$ cat config.mk
export PLATFORM = ihp-sg13g2
export DESIGN_NAME = axi_lite_regbank
export DESIGN_NICKNAME = d
export VERILOG_FILES = /design/src/rtl/axi_lite_regbank.sv
export SDC_FILE = /design/constraint.sdc
export NUM_CORES = 1
export LEC_CHECK = 0
export ABC_CLOCK_PERIOD_IN_PS = 1500
export BUFFER_PORTS_ARGS = -buffer_cell sg13g2_buf_1
export CORE_ASPECT_RATIO = 0.5
export CORE_MARGIN = 20
export CORE_UTILIZATION = 45
export DETAILED_ROUTE_END_ITERATION = 10
export PLACE_DENSITY_LB_ADDON = 0.1
export SYNTH_ARGS = -nofsm -noshare
export SYNTH_HDL_FRONTEND = slang
export SYNTH_SLANG_ARGS = --single-unit
$ cat constraint.sdc
create_clock -name CLK -period 1.5 [get_ports CLK]
set_input_delay 0.15 -clock CLK [delete_from_list [all_inputs] [get_ports CLK]]
set_output_delay 0.15 -clock CLK [all_outputs]
set_load 0.01 [all_outputs]
$ cat src/rtl/axi_lite_regbank.sv
// AXI4-Lite slave register bank with per-register RW / RO / W1C typing,
// independent AW/W buffering and SLVERR/DECERR responses for unmapped accesses.
module axi_lite_regbank #(
    parameter int unsigned            DATA_WIDTH  = 32,
    parameter int unsigned            ADDR_WIDTH  = 32,
    parameter int unsigned            REG_COUNT   = 8,
    parameter logic [ADDR_WIDTH-1:0]  BASEADDR    = '0,
    parameter logic [REG_COUNT-1:0]   RO_MASK     = '0,
    parameter logic [REG_COUNT-1:0]   W1C_MASK    = '0,
    parameter logic [DATA_WIDTH-1:0]  RESET_VALUE = '0
) (
    input  logic                                 CLK,
    input  logic                                 RESETN,
    input  logic [ADDR_WIDTH-1:0]                AWADDR,
    input  logic                                 AWVALID,
    output logic                                 AWREADY,
    input  logic [DATA_WIDTH-1:0]                WDATA,
    input  logic [DATA_WIDTH/8-1:0]              WSTRB,
    input  logic                                 WVALID,
    output logic                                 WREADY,
    output logic [1:0]                           BRESP,
    output logic                                 BVALID,
    input  logic                                 BREADY,
    input  logic [ADDR_WIDTH-1:0]                ARADDR,
    input  logic                                 ARVALID,
    output logic                                 ARREADY,
    output logic [DATA_WIDTH-1:0]                RDATA,
    output logic [1:0]                           RRESP,
    output logic                                 RVALID,
    input  logic                                 RREADY,
    input  logic [REG_COUNT-1:0][DATA_WIDTH-1:0] REG_IN,
    input  logic [REG_COUNT-1:0]                 REG_IN_VALID,
    output logic [REG_COUNT-1:0][DATA_WIDTH-1:0] REG_OUT,
    output logic [REG_COUNT-1:0]                 REG_OUT_VALID
);

    localparam int unsigned STRB_W  = DATA_WIDTH / 8;
    localparam int unsigned LSB     = $clog2(STRB_W);
    localparam int unsigned IDX_W   = (REG_COUNT > 1) ? $clog2(REG_COUNT) : 1;
    localparam int unsigned TAG_LSB = LSB + IDX_W;
    localparam int unsigned IDX_N   = 32'd1 << IDX_W;

    localparam logic [1:0] RESP_OKAY   = 2'b00;
    localparam logic [1:0] RESP_SLVERR = 2'b10;
    localparam logic [1:0] RESP_DECERR = 2'b11;

    // Widen a per-register mask to the full index space so any idx can address it.
    function automatic logic [IDX_N-1:0] ext_mask(input logic [REG_COUNT-1:0] m);
        logic [IDX_N-1:0] r;
        r = '0;
        for (int unsigned i = 0; i < REG_COUNT; i++) r[i] = m[i];
        return r;
    endfunction

    localparam logic [IDX_N-1:0] IDX_OK = ext_mask('1);
    localparam logic [IDX_N-1:0] RO_EXT = ext_mask(RO_MASK);

    function automatic logic [1:0] decode_resp(input logic [ADDR_WIDTH-1:0] addr);
        logic [IDX_W-1:0] idx;
        idx = addr[LSB +: IDX_W];
        if ((addr >> TAG_LSB) != (BASEADDR >> TAG_LSB)) return RESP_DECERR;
        if (!IDX_OK[idx])                                return RESP_SLVERR;
        return RESP_OKAY;
    endfunction

    logic [REG_COUNT-1:0][DATA_WIDTH-1:0] regs;
    logic [REG_COUNT-1:0][DATA_WIDTH-1:0] regs_nxt;

    logic                  aw_full, w_full, aw_full_nxt, w_full_nxt;
    logic [ADDR_WIDTH-1:0] aw_addr;
    logic [DATA_WIDTH-1:0] w_data, strb_mask;
    logic [STRB_W-1:0]     w_strb;
    logic                  commit, wr_ok;
    logic [IDX_W-1:0]      wr_idx;
    logic [1:0]            wr_resp;
    logic [REG_COUNT-1:0]  wr_pulse;

    logic                  ar_hs, rvalid_nxt;
    logic [IDX_W-1:0]      rd_idx;
    logic [1:0]            rd_resp;
    logic [DATA_WIDTH-1:0] rd_val;

    assign REG_OUT = regs;

    // Write-side decode: commit waits for both buffers and a free B channel.
    always_comb begin
        commit      = aw_full & w_full & ~BVALID;
        aw_full_nxt = (aw_full & ~commit) | (AWVALID & AWREADY);
        w_full_nxt  = (w_full & ~commit) | (WVALID & WREADY);
        wr_idx      = aw_addr[LSB +: IDX_W];
        wr_resp     = decode_resp(aw_addr);
        if (wr_resp == RESP_OKAY && RO_EXT[wr_idx]) wr_resp = RESP_SLVERR;
        wr_ok = commit & (wr_resp == RESP_OKAY);
        for (int unsigned b = 0; b < STRB_W; b++) strb_mask[8*b +: 8] = {8{w_strb[b]}};
    end

    // Next register contents: AXI write beats hardware load on RW; W1C sets beat clears.
    always_comb begin
        regs_nxt = regs;
        wr_pulse = '0;
        for (int unsigned i = 0; i < REG_COUNT; i++) begin
            wr_pulse[i] = wr_ok && (wr_idx == IDX_W'(i));
            if (W1C_MASK[i] && !RO_MASK[i]) begin
                regs_nxt[i] = (regs[i] & ~(wr_pulse[i] ? (w_data & strb_mask) : '0))
                            | (REG_IN_VALID[i] ? REG_IN[i] : '0);
            end else if (wr_pulse[i]) begin
                regs_nxt[i] = (regs[i] & ~strb_mask) | (w_data & strb_mask);
            end else if (REG_IN_VALID[i]) begin
                regs_nxt[i] = REG_IN[i];
            end
        end
    end

    // Read-side decode against the current flop contents.
    always_comb begin
        ar_hs      = ARVALID & ARREADY;
        rvalid_nxt = ar_hs | (RVALID & ~RREADY);
        rd_idx     = ARADDR[LSB +: IDX_W];
        rd_resp    = decode_resp(ARADDR);
        rd_val     = '0;
        for (int unsigned i = 0; i < REG_COUNT; i++) begin
            if (rd_idx == IDX_W'(i)) rd_val = regs[i];
        end
    end

    always_ff @(posedge CLK) begin
        if (!RESETN) regs <= {REG_COUNT{RESET_VALUE}};
        else         regs <= regs_nxt;
    end

    // Write channel buffers and B response.
    always_ff @(posedge CLK) begin
        if (!RESETN) begin
            aw_full       <= 1'b0;
            w_full        <= 1'b0;
            aw_addr       <= '0;
            w_data        <= '0;
            w_strb        <= '0;
            AWREADY       <= 1'b0;
            WREADY        <= 1'b0;
            BVALID        <= 1'b0;
            BRESP         <= RESP_OKAY;
            REG_OUT_VALID <= '0;
        end else begin
            aw_full       <= aw_full_nxt;
            w_full        <= w_full_nxt;
            AWREADY       <= ~aw_full_nxt;
            WREADY        <= ~w_full_nxt;
            REG_OUT_VALID <= wr_pulse;
            if (AWVALID && AWREADY) aw_addr <= AWADDR;
            if (WVALID && WREADY) begin
                w_data <= WDATA;
                w_strb <= WSTRB;
            end
            if (commit) begin
                BVALID <= 1'b1;
                BRESP  <= wr_resp;
            end else if (BVALID && BREADY) begin
                BVALID <= 1'b0;
            end
        end
    end

    // Read channel: one outstanding read, data captured at the AR handshake.
    always_ff @(posedge CLK) begin
        if (!RESETN) begin
            ARREADY <= 1'b0;
            RVALID  <= 1'b0;
            RDATA   <= '0;
            RRESP   <= RESP_OKAY;
        end else begin
            ARREADY <= ~rvalid_nxt;
            RVALID  <= rvalid_nxt;
            if (ar_hs) begin
                RDATA <= (rd_resp == RESP_OKAY) ? rd_val : '0;
                RRESP <= rd_resp;
            end
        end
    end

endmodule
-- Word level (Yosys, flattened, before mapping)
Memory sizes are Yosys's and may differ from the RTL's. A register that Yosys moved wholly into a read port is not among the register bits.
Cells that the tools add are included.
W data, S select, Z words.
- $add $sub $neg: 0
- $mul: 0
- div/mod/pow operators: 0
- order comparisons: 2
- equal/unequal tests: 14
- shift operators: 0
- muxes and demuxes: 49
- bitwise logic cells: 36
- reduce and logical (&&, ||, !) cells: 28
- operators by type and width (kind ; number):
    $mux W32 ; 25
    $and A32 B32 Y32 ; 9
    $or A32 B32 Y32 ; 8
    $reduce_bool A32 Y1 ; 2
    $not A32 Y32 ; 1
    $eq A3 B3 Y1 const B ; 8
    $mux W2 ; 9
    $reduce_bool A2 Y1 ; 9
    $eq A3 B2 Y1 const B ; 4
    $logic_and A1 B1 Y1 ; 12
    $mux W3 ; 4
    $mux W1 ; 11
    $and A1 B1 Y1 ; 9
    $lt A3 B4 Y1 const B ; 2
    $eq A3 B1 Y1 const B ; 2
    $logic_not A2 Y1 ; 3
    $logic_not A3 Y1 ; 2
    $not A1 Y1 ; 6
    $or A1 B1 Y1 ; 3
- flip-flop bits (word level): 375
- latch bits: 0
- RAM bits: 0
- ROM bits: 24
- input port bits: 371
- output and inout port bits: 305
- word-level logic and storage cells: 154
- memories kept: 3
- memories (memory ; depth ; width ; rd ports ; clocked after memory_dff ; wr ports ; RTL line ; source):
    (no name shown) ; 8 ; 1 ; 1 ; 0 ; 0 ; 62 ; if (!IDX_OK[idx]) return RESP_SLVERR;
    (no name shown) ; 8 ; 1 ; 1 ; 1 ; 0 ; 92 ; if (wr_resp == RESP_OKAY && RO_EXT[wr_idx]) wr_resp = RESP_SLVERR;
    (no name shown) ; 8 ; 1 ; 1 ; 1 ; 0 ; 62 ;

-- Depth between registers and ports, before layout
Gate-level depths: netlist of the first run.
- word-level depth: 13
- depth in mapped cells: 10
- mapped depth without buffers: 5

-- Worst setup path before layout of the first run
No wires, ideal clock.
- kind: reg2reg
- from: reg aw_addr[19]
- to: reg regs, in the netlist REG_OUT[120]
- library setup time: 0.138 ns
- arrival time: 1.405 ns
- data required time: 1.362 ns
- path slack: -0.043 ns
- cell stages (with the launch flop): 10
- path buffers: 4
- clock period less this slack: 1.543 ns
- path through: dfrbpq_1 or4_1 or4_1 buf_8 buf_16 nor4_2 buf_8 mux2_2 buf_8 a221oi_1
- word-level cells in the longest chain between the ends: 10
- elaborated cells between the ends (all ways): 11
- those cells by class: mux: 4; bitwise: 1; reduce/logical: 6
- RTL lines (element ; RTL line ; source):
    from (decl) ; 70 ; logic [ADDR_WIDTH-1:0] aw_addr;
    from (signal assigned) ; 136 ; aw_addr <= '0;
    from (signal assigned) ; 150 ; if (AWVALID && AWREADY) aw_addr <= AWADDR;
    $reduce_bool A32 Y1 (*) ; 61 ; if ((addr >> TAG_LSB) != (BASEADDR >> TAG_LSB)) return RESP_DECERR;
    $mux W1 (*) ; 61 ;
    $mux W2 (*) ; 62 ;
    $logic_not A2 Y1 ; 92 ;
    $logic_and A1 B1 Y1 ; 92 ;
    $mux W2 (*) ; 92 ;
    $logic_not A2 Y1 (*) ; 93 ; wr_ok = commit & (wr_resp == RESP_OKAY);
    $and A1 B1 Y1 (*) ; 93 ;
    $logic_and A1 B1 Y1 (*) ; 102 ; wr_pulse[i] = wr_ok && (wr_idx == IDX_W'(i));
    $mux W32 or $reduce_bool A2 Y1 (tied branches) ; n/a ;
    to (signal assigned) ; 127 ; if (!RESETN) regs <= {REG_COUNT{RESET_VALUE}};
    to (signal assigned) ; 128 ; else regs <= regs_nxt;
    to (decl) ; 66 ; logic [REG_COUNT-1:0][DATA_WIDTH-1:0] regs;
Mark *: on every way between the ends. The rest lies on a longest branch, timed or not.
A chain may end at the register's enable or synchronous reset.

-- Worst setup path after layout of the first run
- from: reg aw_addr[18]
- to: reg regs, in the netlist REG_OUT[248]
Same word-level chain as after synthesis.

==> results of run 1 <==
where the power goes:
part / switching [mW] / internal (mW) / total [mW]
Sequential: 0.371 / 14.0 / 14.4
Clock: 3.20 / 5.63 / 8.83
Combinational: 1.67 / 1.31 / 2.98
Total: 5.24 / 21.0 / 26.2
repair_timing:
item                                   CTS  global route
setup endpoints to repair              262           263
resized for setup                      119            48
setup buffers                           41            22
endpoints found under the hold margin   26             0
hold buffers                            26             0
cloned                                   0             0
pin swaps                               82            51
layout by cell type (no fill, tap or decap), drive strengths merged, types with 8 or more instances in the layout:
cell type	instances
o21ai	24
nand2b	14
a22oi	50
tiehi	371
nand2	134
nand3	77
dlygate4sd3	26
mux2	334
a21oi	320
nor2b	8
nor4	26
dfrbpq	371
nor2	100
mux4	28
buf	1259
inv	264
a221oi	271
layer usage:
metal   share of wire  routed length (um)  global-route usage  up-vias
Metal1              -                   -                   -    11100
Metal2           0.50               76500               0.385    11300
Metal3           0.43               66200               0.251     1126
Metal4          0.060                9090              0.0106       28
Metal5         0.0040                 616            0.000897        -
state kept, by name (all words and copies together), names as in the netlist:
register       cells
RDATA             32
w_full             1
REG_OUT_VALID      8
w_strb             4
ARREADY            1
WREADY             1
w_data            32
RRESP              1
BVALID             1
BRESP              1
AWREADY            1
aw_full            1
REG_OUT          256
aw_addr           30
RVALID             1
how the worst min path moves through the flow:
stage | cells past startpoint | slack (ns) | startpoint | to
finish | 3 | 0.05 | WDATA[11] | w_data[11]
global route | 3 | 0.02 | AWADDR[30] | aw_addr[30]
CTS | 3 | 0.0003 | WDATA[11] | w_data[11]
detailed placement | 2 | 0.29 | w_data[31] | w_data[31]
global placement | 2 | 0.28 | RDATA[2] | RDATA[2]
floorplan | 2 | 0.26 | WSTRB[3] | w_strb[3]
kinds of logic (layout without fill, tap and decap cells):
logic type | count (synthesis) | in the layout | synth area share
other | 1 | 371 | 0.000174
multiplexers | 362 | 362 | 0.171
buffers and inverters | 584 | 1549 | 0.131
AO/OA/AOI/OAI | 665 | 665 | 0.185
AND/OR/NAND/NOR | 378 | 378 | 0.0764
flip-flops | 371 | 371 | 0.436
critical path, cell delays in order, from the launching register on:
cell      delay (ns)
dfrbpq_1        0.17
or4_1           0.20
or4_1           0.25
buf_8           0.11
buf_8           0.08
nor4_2          0.15
buf_2           0.15
buf_8           0.10
mux2_1          0.18
buf_8           0.10
buf_1           0.07
a221oi_1        0.12
metrics by stage:
stage,instances,hold slack [ns],area [um^2]
3_5_place_dp,3557,0.286,51300
6_report,3696,0.0514,56300
5_1_grt,3696,0.0163,56300
4_1_cts,3681,0.000305,55800
3_3_place_gp,3556,0.280,51300
2_1_floorplan,2731,0.255,44400
cell type report:
class / instances / area [um^2] / area share
Clock buffer: 58 / 2630 / 0.0467
Inverter: 264 / 1440 / 0.0256
Tie cell: 371 / 2690 / 0.0478
Sequential cell: 371 / 18200 / 0.323
Timing Repair Buffer: 1227 / 13100 / 0.233
Multi-Input combinational cell: 1405 / 18200 / 0.324
==> results.ini, run 1 <==
[run_status]
run_status=finished with violations
violations=negative setup slack

[logic_synthesis]
yosys.area.top_type_share=0.436
mappedNetlistArea_mm2=0.0417
synth.cells.most_frequent=dfrbpq_1, mux2_1, a21oi_1
synth.most_common_cell=dfrbpq_1
synth_top_cell_by_area=dfrbpq_1
synth.yosys.warnings=1
yosysUniqueCellTypes=34
ys_ff_latch=371
netlist_instances=2361
ys_seq_area_frac=0.436
synth_flop_cell=dfrbpq_1
post_synth_main_area_contributors=dfrbpq_1, mux2_1, a221oi_1, a21oi_1, inv_1
synthesis.area_per_instance_um2=17.7

[die]
core_region_area_mm2=0.0910
row_count=56
num_io_pins=676
effective_utilization_at_floorplan=0.458
fp.dieArea_mm2=0.120
num_tap_cells=0
fp.dieH_um=255
floorplan.die.width_um=471

[route]
detailedRoute.firstIterationViolations=1905
postRouteAntennaNets=0
via_per_inst=6.36
firstDrtPassIters=5
drcViolationCount=0
vias=23500
drt-wirelength-per-cell_um=41.2
route.final.wire_length_mm=152

[sta]
worst_pin_slew_ns=0.433
finalHoldViolations=0
fanout_violations=0
timing.setup.tns_ns=-60.66
timing.final.crit_share=1.22
post_layout_min_period_ns=1.83
fmax_mhz=547
rsz0062_at_grt=yes
finClkSkew_ns=0.0104
setup-violations-final=261
final_max_slew_viol_count=0
fin_ws_ns=-0.327
max_slew_margin=0.827

[setup_path]
r2r.worst_path.cells=11
crit_path_start=aw_addr[18]
worst-endpoint-arrival_ns=1.98
crit_path_end=REG_OUT[248]
crit_path_start_kind=flip-flop
worstPathMaxFanout=8
required_ns=1.65
critical_path_class=flip-flop to flip-flop
timing.reg2reg.setup_slack_ns=-0.33
r2r-end=REG_OUT[248]
worst_setup_path_end_kind=flip-flop
critical_path.reg2reg.startpoint=aw_addr[18]

[place]
dp_worst_setup_slack_ns=-0.392
hpwl_mm=125
placement.io_buffers=671
place.gp.congestion=0.572

[pwr]
p_total_mw=26.2
pwr_density_cell_mw_per_mm2=465
ir_worst_vdd_mv=13.7
power.static_leakage_nw=2570

[global_route]
grt.total_usage=0.158
initial_antenna_violation_count=0
grt_max_degree=9
grt_first_pass_wirelength_mm=209
global_route.overflow_total=0
first_global_vias=22900

[cts]
ctsRootBufferMaster=buf_16
tritoncts=built
clk_pin_slew_worst_paths_ns=0.03
clock_latency_of_the_later_clocked_register_in_the_worst_skew_pair_ns=0.29
max-clock-path-buffers=3
numCtsBuffers=56
cts_sinks=371
htree_num_levels=3

[finish]
synthToLayoutAreaGrowth_pct=35.0
final.fill_count=4752
final_nets=4067
final_util=0.618
layout-drive-gt1-share=0.113
antenna_diodes=0

[flow_run]
number_of_maximum_capacitance_violations=0

[worst_hold_path]
hold_path.class=input port to flip-flop

Power figures use the tool's default switching activity.
==> run 2, diff against run 1 <==
--- a/config.mk
+++ b/config.mk
@@ -5,7 +5,7 @@
 export SDC_FILE = /design/constraint.sdc
 export NUM_CORES = 1
 export LEC_CHECK = 0
-export ABC_CLOCK_PERIOD_IN_PS = 1500
+export ABC_CLOCK_PERIOD_IN_PS = 2200
 export BUFFER_PORTS_ARGS = -buffer_cell sg13g2_buf_1
 export CORE_ASPECT_RATIO = 0.5
 export CORE_MARGIN = 20
==> constraint.sdc (replaced) <==
create_clock -name CLK -period 2.2 [get_ports CLK]
set_input_delay 0.22 -clock CLK [delete_from_list [all_inputs] [get_ports CLK]]
set_output_delay 0.22 -clock CLK [all_outputs]
set_load 0.01 [all_outputs]
==> run 2 against run 1 <==
Effect of this change:
- the run now ends clean
- combinational power fell by 40%
- critical path depth fell by 3
- cell count fell by 6.3%
- first-iteration DRC count fell by 6.0%
- via count fell by 5.1%
- sequential power fell by 32%
- clock skew rose by 0.0011 ns
- core utilization fell by 6.1 points
- die area did not move
- non-clock buffer count fell by 232
==> results.ini, run 2 (synthesis gave the netlist of run 1 again) <==
[finish]
final_nets=3835  ; -5.7%
instances_no_fill=3464  ; -6.3%
largest_register_ffs=256  ; unchanged
layout_commonest_cell=buf_1
antenna_diodes=0  ; unchanged
final_cell_mix=buf_1, dfrbpq_1, tiehi, mux2_1, a21oi_1
synthToLayoutAreaGrowth_pct=21.5
layout-drive-gt1-share=0.0548  ; -0.0582

[global_route]
initial_antenna_violation_count=0  ; unchanged
grt.total_usage=0.154  ; -0.00440
first_global_vias=22100  ; -3.2%
grt_max_degree=9  ; unchanged
global_route.overflow_total=0  ; unchanged
grt_first_pass_wirelength_mm=203  ; -3.2%

[pwr]
ir_worst_vdd_mv=5.37  ; -61%
p_total_mw=17.6  ; -33%
pwr_density_cell_mw_per_mm2=347  ; -25%
power.static_leakage_nw=2750  ; +7.0%

[route]
route.layer.metal2.wl_mm=73.5  ; -4.0%
metal4_wirelength_mm=8.10  ; -11%
metal3_wirelength_mm=65.6  ; -0.91%
route.final.wire_length_mm=148  ; -3.0%
postRouteAntennaNets=0  ; unchanged
drt-wirelength-per-cell_um=42.7  ; +3.5%
drcViolationCount=0  ; unchanged
detailedRoute.firstIterationViolations=1791  ; -6.0%
via_per_inst=6.44  ; +1.2%
firstDrtPassIters=5  ; unchanged
vias=22300  ; -5.1%

[run_status]
run_status=finished clean

[die]
fp.dieH_um=255  ; unchanged
core_region_area_mm2=0.0910  ; unchanged
floorplan.die.width_um=471  ; unchanged
fp.dieArea_mm2=0.120  ; unchanged
num_tap_cells=0  ; unchanged
num_io_pins=676  ; unchanged
effective_utilization_at_floorplan=0.458  ; unchanged
row_count=56  ; unchanged

[worst_hold_path]
hold_path.class=input port to flip-flop

[sta]
timing.final.crit_share=0.934  ; -0.284
timing.setup.tns_ns=0  ; +60.66 ns
post_layout_min_period_ns=2.06  ; +0.228 ns
finalHoldViolations=0  ; unchanged
final_max_slew_viol_count=0  ; unchanged
max_slew_margin=0.767  ; -0.0603
worst_pin_slew_ns=0.584  ; +0.151 ns
whs_ns=0.110  ; +0.0582 ns
fin_ws_ns=0.145  ; +0.472 ns
rsz0062_at_grt=no
fanout_violations=0  ; unchanged
fmax_mhz=487  ; -11%
finClkSkew_ns=0.0115  ; +0.00112 ns
setup-violations-final=0  ; -100%

[cts]
tritoncts=built
clock_latency_of_the_later_clocked_register_in_the_worst_skew_pair_ns=0.29  ; about the same
ctsRootBufferMaster=buf_16
htree_num_levels=3  ; unchanged
max-clock-path-buffers=3  ; unchanged
numCtsBuffers=56  ; unchanged
cts_sinks=371  ; unchanged
clk_pin_slew_worst_paths_ns=0.03  ; about the same
post_cts.repair.setup_buffers=0  ; -100%
cts-resized-gates=0  ; -100%
cts_hold_buffers=0  ; -100%

[setup_path]
timing.reg2reg.setup_slack_ns=0.14  ; +0.47 ns
worst_setup_path_end_kind=flip-flop
required_ns=2.33  ; +0.68 ns
crit_path_start_kind=flip-flop
critical_path_class=flip-flop to flip-flop
worstPathMaxFanout=8  ; unchanged
worst-endpoint-arrival_ns=2.18  ; +0.20 ns

[place]
dp_worst_setup_slack_ns=0.162  ; +0.553 ns
placement.io_buffers=671  ; unchanged
hpwl_mm=122  ; -2.5%
place.gp.congestion=0.582  ; +1.7%
place_inst=3406  ; -4.2%

[flow_run]
number_of_maximum_capacitance_violations=0  ; unchanged

-- run 2: final timing paths --
path,from,end,cells after the start
max,aw_addr[18],REG_OUT[1],8
min,AWADDR[20],aw_addr[20],3
max reg2reg,aw_addr[18],REG_OUT[1],8
min reg2reg,aw_addr[14],aw_addr[14],2
-- run 2: cell type report --
| class | count | area, um^2 |
|---|---|---|
| sequential | 371 | 18200 |
| clock buffer | 58 | 2630 |
| timing repair buffer | 995 | 7710 |
| fill | 5189 | 40300 |
| tie | 371 | 2690 |
| inverter | 264 | 1440 |
| multi-input combinational | 1405 | 18000 |
-- run 2: power breakdown --
group          switching (mW)  internal (mW)
Clock                    2.16           3.84
Combinational            1.10          0.695
Sequential              0.228           9.56
Total                    3.49           14.1
-- run 2: layer usage --
layer	share of wire	vias to the layer above	GRT usage
Metal4	0.055	55	0.0108
Metal3	0.44	915	0.249
Metal5	0.0046	-	0.00101
Metal1	-	10600	-
Metal2	0.50	10700	0.368
-- run 2: critical path, stage by stage (launching register included) --
cell	delay, ns
dfrbpq_1	0.17
or4_1	0.21
or4_1	0.36
buf_1	0.18
nor4_2	0.16
buf_8	0.12
buf_1	0.26
mux2_1	0.23
a221oi_1	0.19
-- run 2: stage by stage --
step	area [um^2]	util
2_1_floorplan	44400	-
3_3_place_gp	48000	0.528
3_5_place_dp	48100	0.528
4_1_cts	50700	0.557
5_1_grt	50700	0.557
6_report	50700	0.557
==> run 3, diff against run 2 <==
--- a/config.mk
+++ b/config.mk
@@ -11,6 +11,7 @@
 export CORE_MARGIN = 20
 export CORE_UTILIZATION = 45
 export DETAILED_ROUTE_END_ITERATION = 10
+export MAX_ROUTING_LAYER = Metal4
 export PLACE_DENSITY_LB_ADDON = 0.1
 export SYNTH_ARGS = -nofsm -noshare
 export SYNTH_HDL_FRONTEND = slang
==> run 3 against run 2 <==
Effect of this change:
- via count is 0.39% higher
- routed wire length is 0.22% higher
- first-iteration DRC count is 0.39% lower
- hold slack better by 0.0014 ns
- die area stayed put
- critical path type unchanged
- critical endpoint unchanged
- highest routed layer is now Metal4
==> results.ini, run 3 (synthesis gave the netlist of run 1 again) <==
[run_status]
run_status=finished clean

[sta]
finClkSkew_ns=0.0104  ; -0.00113 ns
fanout_violations=0  ; unchanged
post_layout_min_period_ns=2.05  ; -0.0103 ns
final_max_slew_viol_count=0  ; unchanged
setup-violations-final=0  ; unchanged
max_slew_margin=0.770  ; +0.00339
finalHoldViolations=0  ; unchanged
worst_pin_slew_ns=0.576  ; -0.00850 ns
timing.final.crit_share=0.930  ; -0.00467
fmax_mhz=489  ; +0.50%
rsz0062_at_grt=no
timing.setup.tns_ns=0  ; unchanged
fin_ws_ns=0.155  ; +0.0103 ns

[setup_path]
r2r-end=REG_OUT[1]
slowest_cell_on_the_critical_path=or4_1
slowest_delay_ns=0.36  ; about the same
worstPathMaxFanout=8  ; unchanged
critical_path.reg2reg.startpoint=aw_addr[18]
worst_setup_path_end_kind=flip-flop
crit_path_start_kind=flip-flop
crit_path_start=aw_addr[18]
required_ns=2.33  ; about the same
timing.reg2reg.setup_slack_ns=0.15  ; about the same
worst-endpoint-arrival_ns=2.17  ; about the same
crit_path_end=REG_OUT[1]
r2r.worst_path.cells=8  ; unchanged
critical_path_class=flip-flop to flip-flop
cp_cell_sequence=or4_1, or4_1, buf_1, nor4_2, buf_8, buf_1, mux2_1, a221oi_1

[finish]
final_nets=3835  ; unchanged
synthToLayoutAreaGrowth_pct=21.5  ; unchanged
post_route_standard_cell_area_excluding_fillers_mm2=0.0507  ; unchanged
antenna_diodes=0  ; unchanged
layout_commonest_cell=buf_1
final.fill_count=5189  ; unchanged
largest_register_ffs=256  ; unchanged
layout-drive-gt1-share=0.0548  ; unchanged
final_cell_mix=buf_1, dfrbpq_1, tiehi, mux2_1, a21oi_1

[cts]
htree_num_levels=3  ; unchanged
numCtsBuffers=56  ; unchanged
cts_hold_buffers=0  ; unchanged
clock_latency_of_the_later_clocked_register_in_the_worst_skew_pair_ns=0.29  ; about the same
cts_sinks=371  ; unchanged
ctsRootBufferMaster=buf_16
clk_pin_slew_worst_paths_ns=0.03  ; about the same
post_cts.repair.setup_buffers=0  ; unchanged
cts-resized-gates=0  ; unchanged
max-clock-path-buffers=3  ; unchanged
tritoncts=built

[route]
route.final.wire_length_mm=148  ; +0.22%
via_per_inst=6.46  ; +0.39%
metal4_wirelength_mm=7.75  ; -4.4%
route.layer.metal2.wl_mm=74.0  ; +0.77%
postRouteAntennaNets=0  ; unchanged
metal3_wirelength_mm=66.4  ; +1.2%
drt-wirelength-per-cell_um=42.8  ; +0.22%
firstDrtPassIters=5  ; unchanged
drcViolationCount=0  ; unchanged
detailedRoute.firstIterationViolations=1784  ; -0.39%
vias=22400  ; +0.39%

[die]
num_tap_cells=0  ; unchanged
fp.dieArea_mm2=0.120  ; unchanged
floorplan.die.width_um=471  ; unchanged
effective_utilization_at_floorplan=0.458  ; unchanged
core_region_area_mm2=0.0910  ; unchanged
fp.dieH_um=255  ; unchanged
num_io_pins=676  ; unchanged
row_count=56  ; unchanged

[pwr]
pwr_density_cell_mw_per_mm2=347  ; about the same
ir_worst_vdd_mv=5.29  ; -1.6%
power.static_leakage_nw=2750  ; unchanged

[global_route]
first_global_vias=22300  ; +0.76%
grt_max_degree=9  ; unchanged
global_route.overflow_total=0  ; unchanged
grt_first_pass_wirelength_mm=203  ; +0.23%
initial_antenna_violation_count=0  ; unchanged
grt.total_usage=0.213  ; +0.0591

[place]
dp_worst_setup_slack_ns=0.162  ; unchanged
placed_area_mm2=0.0481  ; unchanged
placement.io_buffers=671  ; unchanged
place.gp.congestion=0.730  ; +25%
hpwl_mm=122  ; unchanged

[worst_hold_path]
hold_sp=WSTRB[1]
hold_path.class=input port to flip-flop

[flow_run]
number_of_maximum_capacitance_violations=0  ; unchanged

==> run 3: cell counts in the layout (fill, tap and decap cells not counted) <==
No cell type changed its count.
==> run 3: power breakdown <==
| group | switching, mW | internal (mW) | total, mW |
|---|---|---|---|
| combinational | 1.11 | 0.695 | 1.80 |
| clock | 2.15 | 3.84 | 5.99 |
| sequential | 0.228 | 9.56 | 9.79 |
==> run 3: critical path: cells and delay by family, from the launching register on <==
family	cells	cell delay, ns
AND/OR/NAND/NOR	3	0.73
buffers and inverters	3	0.56
multiplexers	1	0.23
AO/OA/AOI/OAI	1	0.19
flip-flops	1	0.17
==> run 3: stage by stage <==
step | power, mW | instances | hold WS (ns) | utilization
3_3_place_gp | 11.6 | 3404 | 0.284 | 0.528
5_1_grt | 18.0 | 3464 | 0.0558 | 0.557
3_5_place_dp | 11.6 | 3406 | 0.284 | 0.528
6_report | 17.6 | 3464 | 0.111 | 0.557
2_1_floorplan | 10.8 | 2731 | 0.276 | -
4_1_cts | 17.5 | 3464 | 0.0566 | 0.557
==> run 3: worst min path at each step <==
stage,endpoint,slack [ns],depth (start not counted)
CTS,aw_addr[8],0.06,3
global placement,RDATA[11],0.28,2
global route,aw_addr[8],0.06,3
detailed placement,RDATA[11],0.28,2
finish,w_strb[1],0.11,3
floorplan,aw_addr[23],0.28,2
==> run 3: area by class of cell <==
| class | instances | area (um^2) | share of cell area |
|---|---|---|---|
| tie | 371 | 2690 | 0.0531 |
| sequential | 371 | 18200 | 0.359 |
| inverter | 264 | 1440 | 0.0284 |
| clock buffer | 58 | 2630 | 0.0519 |
| timing repair buffer | 995 | 7710 | 0.152 |
| multi-input combinational | 1405 | 18000 | 0.356 |
==> run 3: per-layer routing <==
layer   vias to the layer above  global-route usage  share of wire
Metal1                    10600                   -              -
Metal2                    10800               0.371           0.50
Metal3                      952               0.250           0.45
Metal4                        0             0.00771          0.052
Metal5                        -                   -              0
